File: config.mk
export PLATFORM = ihp-sg13g2
export DESIGN_NAME = fetch_stage
export DESIGN_NICKNAME = d
export VERILOG_FILES = /design/src/rtl/fetch_stage.sv
export SDC_FILE = /design/constraint.sdc
export NUM_CORES = 1
export LEC_CHECK = 0
export ABC_AREA = 1
export BUFFER_PORTS_ARGS = -buffer_cell sg13g2_buf_4
export CORE_MARGIN = 17
export CORE_UTILIZATION = 50
export CTS_BUF_LIST = sg13g2_buf_16
export DETAILED_ROUTE_END_ITERATION = 10
export HOLD_SLACK_MARGIN = 0.02
export PLACE_DENSITY = 0.78
export SYNTH_ARGS = -nofsm -noshare
export SYNTH_HDL_FRONTEND = slang
export SYNTH_SLANG_ARGS = --single-unit
File: constraint.sdc
create_clock -name clk -period 1.3 [get_ports clk]
set_input_delay 0.195 -clock clk [delete_from_list [all_inputs] [get_ports clk]]
set_output_delay 0.195 -clock clk [all_outputs]
set_load 0.01 [all_outputs]
File: src/rtl/fetch_stage.sv
// Purpose : instruction fetch stage; drives an 8-bit instruction memory and fills the IF/ID register.
// Latency : request issued in cycle N is visible on IF/ID in cycle N+2; one instruction per cycle sustained.
// Backpressure: stall holds IF/ID and blocks new requests; a response already in flight lands in a 1-entry skid.
// Ports:
//   clk, rst (sync, active-low)        clock and reset
//   stall                              downstream not accepting IF/ID
//   jump_en, jump_target               redirect from decode; wins over stall
//   imem_en, imem_addr, imem_rdata     instruction memory (data one cycle after imem_en)
//   if_id_valid/instr/pc/opcode        IF/ID pipeline register
//   halted, flush_cnt                  HALT status, saturating count of accepted redirects
module fetch_stage #(
  parameter logic [7:0] RESET_PC = 8'h00
) (
  input  logic       clk,
  input  logic       rst,
  input  logic       stall,
  input  logic       jump_en,
  input  logic [7:0] jump_target,
  output logic       imem_en,
  output logic [7:0] imem_addr,
  input  logic [7:0] imem_rdata,
  output logic       if_id_valid,
  output logic [7:0] if_id_instr,
  output logic [7:0] if_id_pc,
  output logic [1:0] if_id_opcode,
  output logic       halted,
  output logic [7:0] flush_cnt
);

  typedef enum logic [1:0] {
    S_INIT = 2'd0,
    S_RUN  = 2'd1,
    S_HALT = 2'd2
  } state_t;

  localparam logic [1:0] OP_HALT = 2'b10;

  state_t     r_state;
  state_t     w_state_nxt;
  logic [7:0] r_pc;
  logic       r_pend;
  logic [7:0] r_pend_pc;
  logic       r_skid_vld;
  logic [7:0] r_skid_dat;
  logic [7:0] r_skid_pc;
  logic       r_if_id_valid;
  logic [7:0] r_if_id_instr;
  logic [7:0] r_if_id_pc;
  logic       r_halted;
  logic [7:0] r_flush_cnt;

  logic       w_jump;
  logic       w_imem_en;
  logic       w_resp;
  logic       w_to_skid;
  logic       w_load_skid;
  logic       w_load_resp;
  logic       w_load;
  logic [7:0] w_load_dat;
  logic [7:0] w_load_pc;
  logic       w_halt_hit;

  // State register
  always_ff @(posedge clk) begin
    if (!rst) begin
      r_state <= S_INIT;
    end else begin
      r_state <= w_state_nxt;
    end
  end

  // Next-state and datapath steering
  always_comb begin
    w_state_nxt = r_state;
    // Redirects are ignored during the single post-reset init cycle.
    w_jump      = jump_en && (r_state != S_INIT);
    // rst is included so no request leaks out while reset is asserted.
    w_imem_en   = rst && (r_state == S_RUN) && !stall && !jump_en;
    // Responses only count in S_RUN; in S_HALT or on a redirect they are dropped.
    w_resp      = r_pend && (r_state == S_RUN) && !w_jump;
    w_to_skid   = w_resp && stall;
    // A skid entry implies the previous cycle was stalled, so no response can coincide.
    w_load_skid = (r_state == S_RUN) && !w_jump && !stall && r_skid_vld;
    w_load_resp = w_resp && !stall && !r_skid_vld;
    w_load      = w_load_skid || w_load_resp;
    w_load_dat  = r_skid_vld ? r_skid_dat : imem_rdata;
    w_load_pc   = r_skid_vld ? r_skid_pc  : r_pend_pc;
    w_halt_hit  = w_load && (w_load_dat[7:6] == OP_HALT);

    case (r_state)
      S_INIT: w_state_nxt = S_RUN;
      S_RUN: begin
        if (w_jump) begin
          w_state_nxt = S_RUN;
        end else if (w_halt_hit) begin
          w_state_nxt = S_HALT;
        end
      end
      S_HALT: begin
        if (w_jump) begin
          w_state_nxt = S_RUN;
        end
      end
      default: w_state_nxt = S_INIT;
    endcase
  end

  // Datapath registers
  always_ff @(posedge clk) begin
    if (!rst) begin
      r_pc          <= RESET_PC;
      r_pend        <= 1'b0;
      r_pend_pc     <= 8'h00;
      r_skid_vld    <= 1'b0;
      r_skid_dat    <= 8'h00;
      r_skid_pc     <= 8'h00;
      r_if_id_valid <= 1'b0;
      r_if_id_instr <= 8'h00;
      r_if_id_pc    <= 8'h00;
      r_halted      <= 1'b0;
      r_flush_cnt   <= 8'h00;
    end else if (w_jump) begin
      r_pc          <= jump_target;
      r_pend        <= 1'b0;
      r_skid_vld    <= 1'b0;
      r_if_id_valid <= 1'b0;
      r_halted      <= 1'b0;
      if (r_flush_cnt != 8'hFF) begin
        r_flush_cnt <= r_flush_cnt + 8'd1;
      end
    end else begin
      r_pend <= w_imem_en;
      if (w_imem_en) begin
        r_pc      <= r_pc + 8'd1;
        r_pend_pc <= r_pc;
      end

      if (w_to_skid) begin
        r_skid_vld <= 1'b1;
        r_skid_dat <= imem_rdata;
        r_skid_pc  <= r_pend_pc;
      end else if (w_load_skid) begin
        r_skid_vld <= 1'b0;
      end

      // Without a new instruction, an unstalled IF/ID drains to a bubble but keeps its data.
      if (w_load) begin
        r_if_id_valid <= 1'b1;
        r_if_id_instr <= w_load_dat;
        r_if_id_pc    <= w_load_pc;
      end else if (!stall) begin
        r_if_id_valid <= 1'b0;
      end

      if (w_halt_hit) begin
        r_halted <= 1'b1;
      end
    end
  end

  assign imem_en      = w_imem_en;
  assign imem_addr    = r_pc;
  assign if_id_valid  = r_if_id_valid;
  assign if_id_instr  = r_if_id_instr;
  assign if_id_pc     = r_if_id_pc;
  assign if_id_opcode = r_if_id_instr[7:6];
  assign halted       = r_halted;
  assign flush_cnt    = r_flush_cnt;

endmodule

==> results of run 1 <==
## per-stage QoR
stage | cell area (sq um) | worst slack (ns)
final | 7468 | 0.08742
after detailed placement | 6655 | 0.1417
after CTS | 7444 | 0.07309
after global routing | 7468 | -0.003518
after global placement | 6655 | 0.1948
after floorplan | 5784 | 0.3303
## area by class of cell
| class | instances | share of cell area |
|---|---|---|
| multi-input cells | 207 | 0.2447 |
| flip-flops and latches | 62 | 0.4067 |
| clock inverters | 2 | 0.001458 |
| tie cells | 62 | 0.06025 |
| repair buffers | 90 | 0.1458 |
| inverters | 49 | 0.03790 |
| clock buffers | 17 | 0.1033 |
## flip-flops by register name (all words and copies together), names as in the netlist, 2 cells and up
| register | cells |
|---|---|
| imem_addr | 8 |
| flush_cnt | 8 |
| if_id_instr | 8 |
| r_skid_pc | 8 |
| if_id_pc | 8 |
| r_pend_pc | 8 |
| r_state | 2 |
| r_skid_dat | 8 |
## critical path, stage by stage (launching register included)
cell	delay, ns
dfrbpq_1	0.21
inv_2	0.04
nor3_2	0.10
nand2_2	0.12
nor2_2	0.11
buf_1	0.12
buf_4	0.11
## what timing repair did
item | in CTS | in global routing
pin swaps | 1 | 1
gates cloned | 0 | 0
setup buffers | 1 | 3
resized for setup | 0 | 1
setup endpoints to repair | 1 | 3
## layer usage
metal,vias to the layer above,share of wire
Metal3,41,0.42
Metal4,0,0.019
Metal5,-,0
Metal1,1405,-
Metal2,1098,0.56
## path summary, 6_finish.rpt
kind,endpoint,slack (ns),cells after the start
setup reg to reg,imem_addr[6]$_SDFFE_PN0P_,0.16,7
hold / removal,r_skid_pc[4]$_SDFFE_PN0P_,0.16,3
hold reg to reg,r_skid_pc[1]$_SDFFE_PN0P_,0.28,2
setup / recovery,imem_en,0.09,6
## cells in the mapped netlist (2+ instances only)
cell / n
nor2_1: 28
buf_2: 6
inv_1: 44
inv_2: 3
nor2_2: 3
nand3_1: 5
a22oi_1: 2
nand2_2: 3
nor4_1: 2
nand2_1: 27
nor3_1: 9
buf_1: 13
nor2b_1: 10
a21oi_2: 2
o21ai_1: 49
a21oi_1: 62
dfrbpq_1: 62
inv_4: 2
## power by group through the flow
stage | clock network, W | logic, W | registers [W]
2_1_floorplan | 0 | 0.0000975 | 0.00266
3_3_place_gp | 0 | 0.000179 | 0.00266
3_5_place_dp | 0 | 0.000185 | 0.00266
4_1_cts | 0.00258 | 0.000187 | 0.00264
5_1_grt | 0.00266 | 0.000214 | 0.00264
6_report | 0.00255 | 0.000191 | 0.00264
## cells by family after synthesis
| kind of cell | count (synthesis) | synth area share |
|---|---|---|
| other | 1 | 0.001359 |
| xor gates and xnor gates | 1 | 0.002717 |
| buffers and inverters | 70 | 0.08798 |
| DFF | 62 | 0.5686 |
| and+or+nand+nor | 90 | 0.1386 |
| AOI/OAI and AO/OA | 116 | 0.2007 |
==> metrics.md, run 1 <==
| Metric | Value |
|---|---|
| Outcome | `finished with violations` |
| Violated checks | `max-fanout violations` |
| Sw frac | `0.1477` |
| Routed via count | `approximately 2500` |
| Comb power frac | `0.035` |
| Final period util | `0.9328` |
| Post-DP HPWL | `7.538 mm` |
| Worst-path fanout max | `5` |
| H-tree levels | `4` |
| Startpoint class of the critical path | `flop` |
| CTS buffer count | `17` |
| Hold Startpoint | `rst` |
| Clock power frac | `0.474` |
| DR WL/cell | `20.06 microns` |
| Metal3 wire len | `between 4 and 5 mm` |
| Fillers | `449` |
| Clk pin slew, worst setup/hold paths | `0.02 ns` |
| Metal4 Usage GRT | `0` |
| Grt total ovfl | `0` |
| Worst Hold Class | `in2reg` |
| Die Width | `between 100 and 150 microns` |
| Netlist cell types | `26` |
| Most frequent cells in the layout | `a21oi_1 (62), dfrbpq_1 (62), tiehi (62)` |
| Slew of the pin with the lowest slew margin | `~0.35 ns` |
| Final count of hold timing violations | `0` |
| Internal Power | `0.004590 W` |
| Iteration-0 DRC Markers | `about 180` |
| Clk_skew | `between 0.006 and 0.007 ns` |
| Critical Path RT | `1.11 ns` |
| Layout Nets | `just over 500` |
| # setup viols final | `0` |
| Synth top area share | `0.5686` |
| Fraction of layout cells with a size suffix above 1 | `0.1881` |
| Number of global-route vias before repair | `~2600` |
| Grt Metal2 use | `0.2005` |
| Synth Instances | `340` |
| CTS tree | `built` |
| DR vias/cell | `5.202` |
| Final core occ | `0.7398` |
| Max-fanout violation count | `1` |
| GPL Wtd Cong | `about 0.50` |
| Leak | `221.2 nW` |
| Layout Cells excl Fill | `a little under 500` |
| Remaining antenna violation count | `0` |
| Warnings, synthesis | `1` |
| CP Data Arrival Time | `1.02 ns` |
| Storage cell area | `between 0.003 and 0.004 sq mm` |
| Die area | `0.01887 sq mm` |
| Min cycle time layout | `1.213 ns` |
| Port-buffer cells | `56` |
| CTS Root Cell | `buf_16` |
| Bufs on Longest Clock Path | `2` |
| Worst Setup SP | `r_state[0]$_SDFFE_PN0P_` |
| Top Ports | `57` |
| Fin. max-slew vios | `0` |
| Cts hold-fix bufs | `0` |
| Critical R2R Launch | `imem_addr[1]$_SDFFE_PN0P_` |
| Rel. slew slack | `0.8619` |
| Number of synthesized register bits | `62` |
| Total Power | `around 0.0054 W` |
| GRT Total Usage | `0.07438` |
| Effective utilization at floorplan | `0.5291` |
| Setup TNS | `0 ns` |
| Gr busiest metal | `Metal2` |
| Flop pwr share | `0.490` |
| Area taken by multi-input logic gates | `0.001827 sq mm` |
| Syn_area_per_cell | `15.71 sq um` |
| VDD IR max | `0.004750 V` |
| Placed Cells | `around 470` |
| # rows | `26` |
| Sw Pwr | `0.0007953 W` |
| Die Y | `137.4 microns` |
| Crit path capture type | `primary output` |
| WS Path Type | `reg2out` |
| Area leader, netlist | `dfrbpq_1` |
| Antenna diode count | `0` |
| Max Cap Viol | `0` |
| DRT Pass-1 Iters | `4` |
| DRC violations left | `0` |
| Clk sink count | `62` |
| Tap Cells | `0` |
| Core Region | `0.01010 sq mm` |
| Metal4 wire len | `188 microns` |
| Post-synthesis sequential area ratio | `0.5686` |
| Initial antenna violation count | `0` |
| Metal2 Wirelength | `between 5 and 6 mm` |
| Area grow syn2layout | `39.81%` |
| GR Util Metal3 | `0.1087` |
| Synthesized area | `0.005342 sq mm` |
| Fmax | `0.8247 GHz` |
| Pwr per Cell Area | `721.1 mW/mm^2` |
| Worst skew pair latency | `between 0.2 and 0.25 ns` |
| Final WL | `approximately 10 mm` |
| Post-synth top flop | `dfrbpq_1` |
| First-pass GRT wire length | `16.01 mm` |
| Synth area leaders | `dfrbpq_1 (57%), a21oi_1 (11%), o21ai_1 (8.3%), inv_1 (4.5%), nor2_1 (3.8%)` |
| Largest net degree at the start of global routing | `17` |
| Hold slack | `0.1610 ns` |
Power figures use the tool's default switching activity.
==> run 2, diff against run 1 <==
--- a/config.mk
+++ b/config.mk
@@ -11,6 +11,7 @@
 export CORE_UTILIZATION = 50
 export CTS_BUF_LIST = sg13g2_buf_16
 export DETAILED_ROUTE_END_ITERATION = 10
+export GPL_TIMING_DRIVEN = 0
 export HOLD_SLACK_MARGIN = 0.02
 export PLACE_DENSITY = 0.78
 export SYNTH_ARGS = -nofsm -noshare
==> metrics.md, run 2 (synthesis gave the netlist of run 1 again) <==
| Metric | Value |
|---|---|
| Stages on the worst setup path | `9 (was 6)` |
| Tap Cells | `0 (unchanged)` |
| WS Path Type | `reg2reg (was reg2out)` |
| Final WL | `10.93 mm (was 9.811 mm)` |
| Port-buffer cells | `55 (was 56)` |
| DRT Pass-1 Iters | `4 (unchanged)` |
| Pwr per Cell Area | `714.8 mW/mm^2 (was 721.1 mW/mm^2)` |
| Placed Cells | `473 (was 466)` |
| Bufs on Longest Clock Path | `2 (unchanged)` |
| Outcome | `finished with violations (unchanged)` |
| Clk sink count | `62 (unchanged)` |
| Worst r2r dst | `flush_cnt[5]$_SDFFE_PN0P_ (was imem_addr[6]$_SDFFE_PN0P_)` |
| Min cycle time layout | `1.222 ns (was 1.213 ns)` |
| Startpoint class of the critical path | `flop (unchanged)` |
| Clk pin slew, worst setup/hold paths | `0.02 ns (about the same)` |
| CP Data Arrival Time | `1.30 ns (was 1.02 ns)` |
| Iteration-0 DRC Markers | `170 (was 181)` |
| Critical Path RT | `1.38 ns (was 1.11 ns)` |
| Worst Setup SP | `r_state[1]$_SDFFE_PN0P_ (was r_state[0]$_SDFFE_PN0P_)` |
| CP top delay family | `buffers and inverters (was simple AND/OR/NAND/NOR gates)` |
| # setup viols final | `0 (unchanged)` |
| Worst path max stage delay | `0.20 ns (was 0.21 ns)` |
| Fin. max-slew vios | `0 (unchanged)` |
| GRT Total Usage | `0.08292 (was 0.07438)` |
| First-pass GRT wire length | `17.22 mm (was 16.01 mm)` |
| Crit path capture type | `flop (was primary output)` |
| Clk_skew | `0.004458 ns (was 0.006719 ns)` |
| Number of global-route vias before repair | `2638 (was 2569)` |
| Die Y | `137.4 microns (unchanged)` |
| DRC violations left | `0 (unchanged)` |
| Routed via count | `2597 (was 2544)` |
| Fraction of layout cells with a size suffix above 1 | `0.2097 (was 0.1881)` |
| Metal2 Wirelength | `5.713 mm (was 5.534 mm)` |
| VDD IR max | `0.008272 V (was 0.004750 V)` |
| Uppermost layer routed | `Metal4 (unchanged)` |
| Core Region | `0.01010 sq mm (unchanged)` |
| Setup TNS | `0 ns (unchanged)` |
| Rel. slew slack | `0.8595 (was 0.8619)` |
| Metal4 wire len | `768 microns (was 188 microns)` |
| Layout Nets | `516 (was 509)` |
| Initial antenna violation count | `0 (unchanged)` |
| Worst skew pair latency | `0.21 ns (about the same)` |
| Top Ports | `57 (unchanged)` |
| Worst-path fanout max | `8 (was 5)` |
| Max Cap Viol | `0 (unchanged)` |
| Critical R2R Launch | `r_state[1]$_SDFFE_PN0P_ (was imem_addr[1]$_SDFFE_PN0P_)` |
| Final core occ | `0.7489 (was 0.7398)` |
| CTS tree | `built (unchanged)` |
| Most frequent cells in the layout | `a21oi_1 (62), tiehi (62), dfrbpq_1 (61) (was a21oi_1 (62), dfrbpq_1 (62), tiehi (62))` |
| Largest net degree at the start of global routing | `17 (unchanged)` |
| Effective utilization at floorplan | `0.5291 (unchanged)` |
| Flop2flop setup slack | `0.08 ns (was 0.16 ns)` |
| Setup crit end | `flush_cnt[5]$_SDFFE_PN0P_ (was imem_en)` |
| Layout Cells excl Fill | `496 (was 489)` |
| Buf+Inv Stages, Crit Path | `4 (was 3)` |
| Grt total ovfl | `0 (unchanged)` |
| CTS Root Cell | `buf_16 (unchanged)` |
| Slowest cell on crit path | `dfrbpq_1 (unchanged)` |
| Worst Hold Class | `in2reg (unchanged)` |
| Leak | `216.8 nW (was 221.2 nW)` |
| Fmax | `0.8182 GHz (was 0.8247 GHz)` |
| Worst-path cell chain | `o21ai_1, buf_2, inv_4, buf_2, nand2_2, buf_2, nor2_1, nor2_1, nor3_1 (was inv_2, nor3_2, nand2_2, nor2_2, buf_1, buf_4)` |
| Final period util | `0.9402 (was 0.9328)` |
| R2R cell count | `9 (was 7)` |
| Area grow syn2layout | `41.54% (was 39.81%)` |
| RSZ-0062 raised after global routing | `no` |
| Die area | `0.01887 sq mm (unchanged)` |
| Violated checks | `max-fanout violations (unchanged)` |
| H-tree levels | `4 (unchanged)` |
| Metal3 wire len | `4.448 mm (was 4.088 mm)` |
| Slew of the pin with the lowest slew margin | `0.3522 ns (was 0.3463 ns)` |
| Die Width | `137.4 microns (unchanged)` |
| DR vias/cell | `5.236 (was 5.202)` |
| Hold Startpoint | `jump_target[6] (was rst)` |
| CTS buffer count | `17 (unchanged)` |
| # rows | `26 (unchanged)` |
| Most frequent CP cell | `buf_2` |
| Total Power | `0.005404 W (was 0.005386 W)` |
| Final count of hold timing violations | `0 (unchanged)` |
| Max-fanout violation count | `1 (unchanged)` |
| Post-DP HPWL | `8.455 mm (was 7.538 mm)` |
| Cts hold-fix bufs | `0 (unchanged)` |
| Antenna diode count | `0 (unchanged)` |
| DR WL/cell | `22.04 microns (was 20.06 microns)` |
| Remaining antenna violation count | `0 (unchanged)` |
| GPL Wtd Cong | `0.4851 (was 0.4955)` |
## run 2: cell types whose count changed in the layout (fill, tap and decap cells not counted), sizes merged
cell,delta
buf,+7
## run 2: final cells by class
class / instances / area (sq um)
Fill cell: 448 / 2535
Timing Repair Buffer: 76 / 976.1
Sequential cell: 62 / 3039
Inverter: 49 / 283.0
Clock buffer: 17 / 771.1
Buffer: 21 / 196.0
Multi-Input combinational cell: 207 / 1834
Clock inverter: 2 / 10.89
Tie cell: 62 / 450.0
## run 2: how the worst min path moves through the flow
stage | endpoint | slack (ns) | cells after the start
floorplan | r_skid_pc[0]$_SDFFE_PN0P_ | 0.27 | 2
global placement | r_skid_dat[1]$_SDFFE_PN0P_ | 0.28 | 2
detailed placement | r_skid_pc[6]$_SDFFE_PN0P_ | 0.28 | 2
CTS | imem_addr[6]$_SDFFE_PN0P_ | 0.16 | 3
global route | imem_addr[6]$_SDFFE_PN0P_ | 0.17 | 3
finish | imem_addr[6]$_SDFFE_PN0P_ | 0.17 | 3
## run 2: what timing repair did
item	4_1_cts	5_1_grt
endpoints found under the hold margin	0	0
gates resized for setup	4	9
setup buffers	1	3
pin swaps	1	4
setup endpoints to repair	13	14
## run 2: report_power, final
part / internal (W) / switching [W]
Combinational: 0.0000841 / 0.000114
Sequential: 0.00262 / 0.0000171
Clock: 0.00189 / 0.000680
Total: 0.00459 / 0.000811
## run 2: metal layers
layer   global-route usage  vias to the layer above
Metal5                   0                        -
Metal2              0.2177                     1099
Metal4            0.004652                        0
Metal3              0.1222                       84
Metal1                   -                     1414
## run 2: per-stage QoR
stage / setup WS, ns / cell area, sq um / hold WS [ns]
2_1_floorplan: 0.3303 / 5784 / 0.2666
3_3_place_gp: 0.1921 / 6583 / 0.2761
3_5_place_dp: -0.1574 / 6706 / 0.2792
4_1_cts: 0.01531 / 7503 / 0.1571
5_1_grt: 0.006728 / 7561 / 0.1747
6_report: 0.07777 / 7561 / 0.1670
## run 2: worst register-to-register path, stage delays in order (launching register included)
cell,delay [ns]
dfrbpq_1,0.20
o21ai_1,0.08
buf_2,0.13
inv_4,0.04
buf_2,0.13
nand2_2,0.10
buf_2,0.14
nor2_1,0.13
nor2_1,0.06
nor3_1,0.07
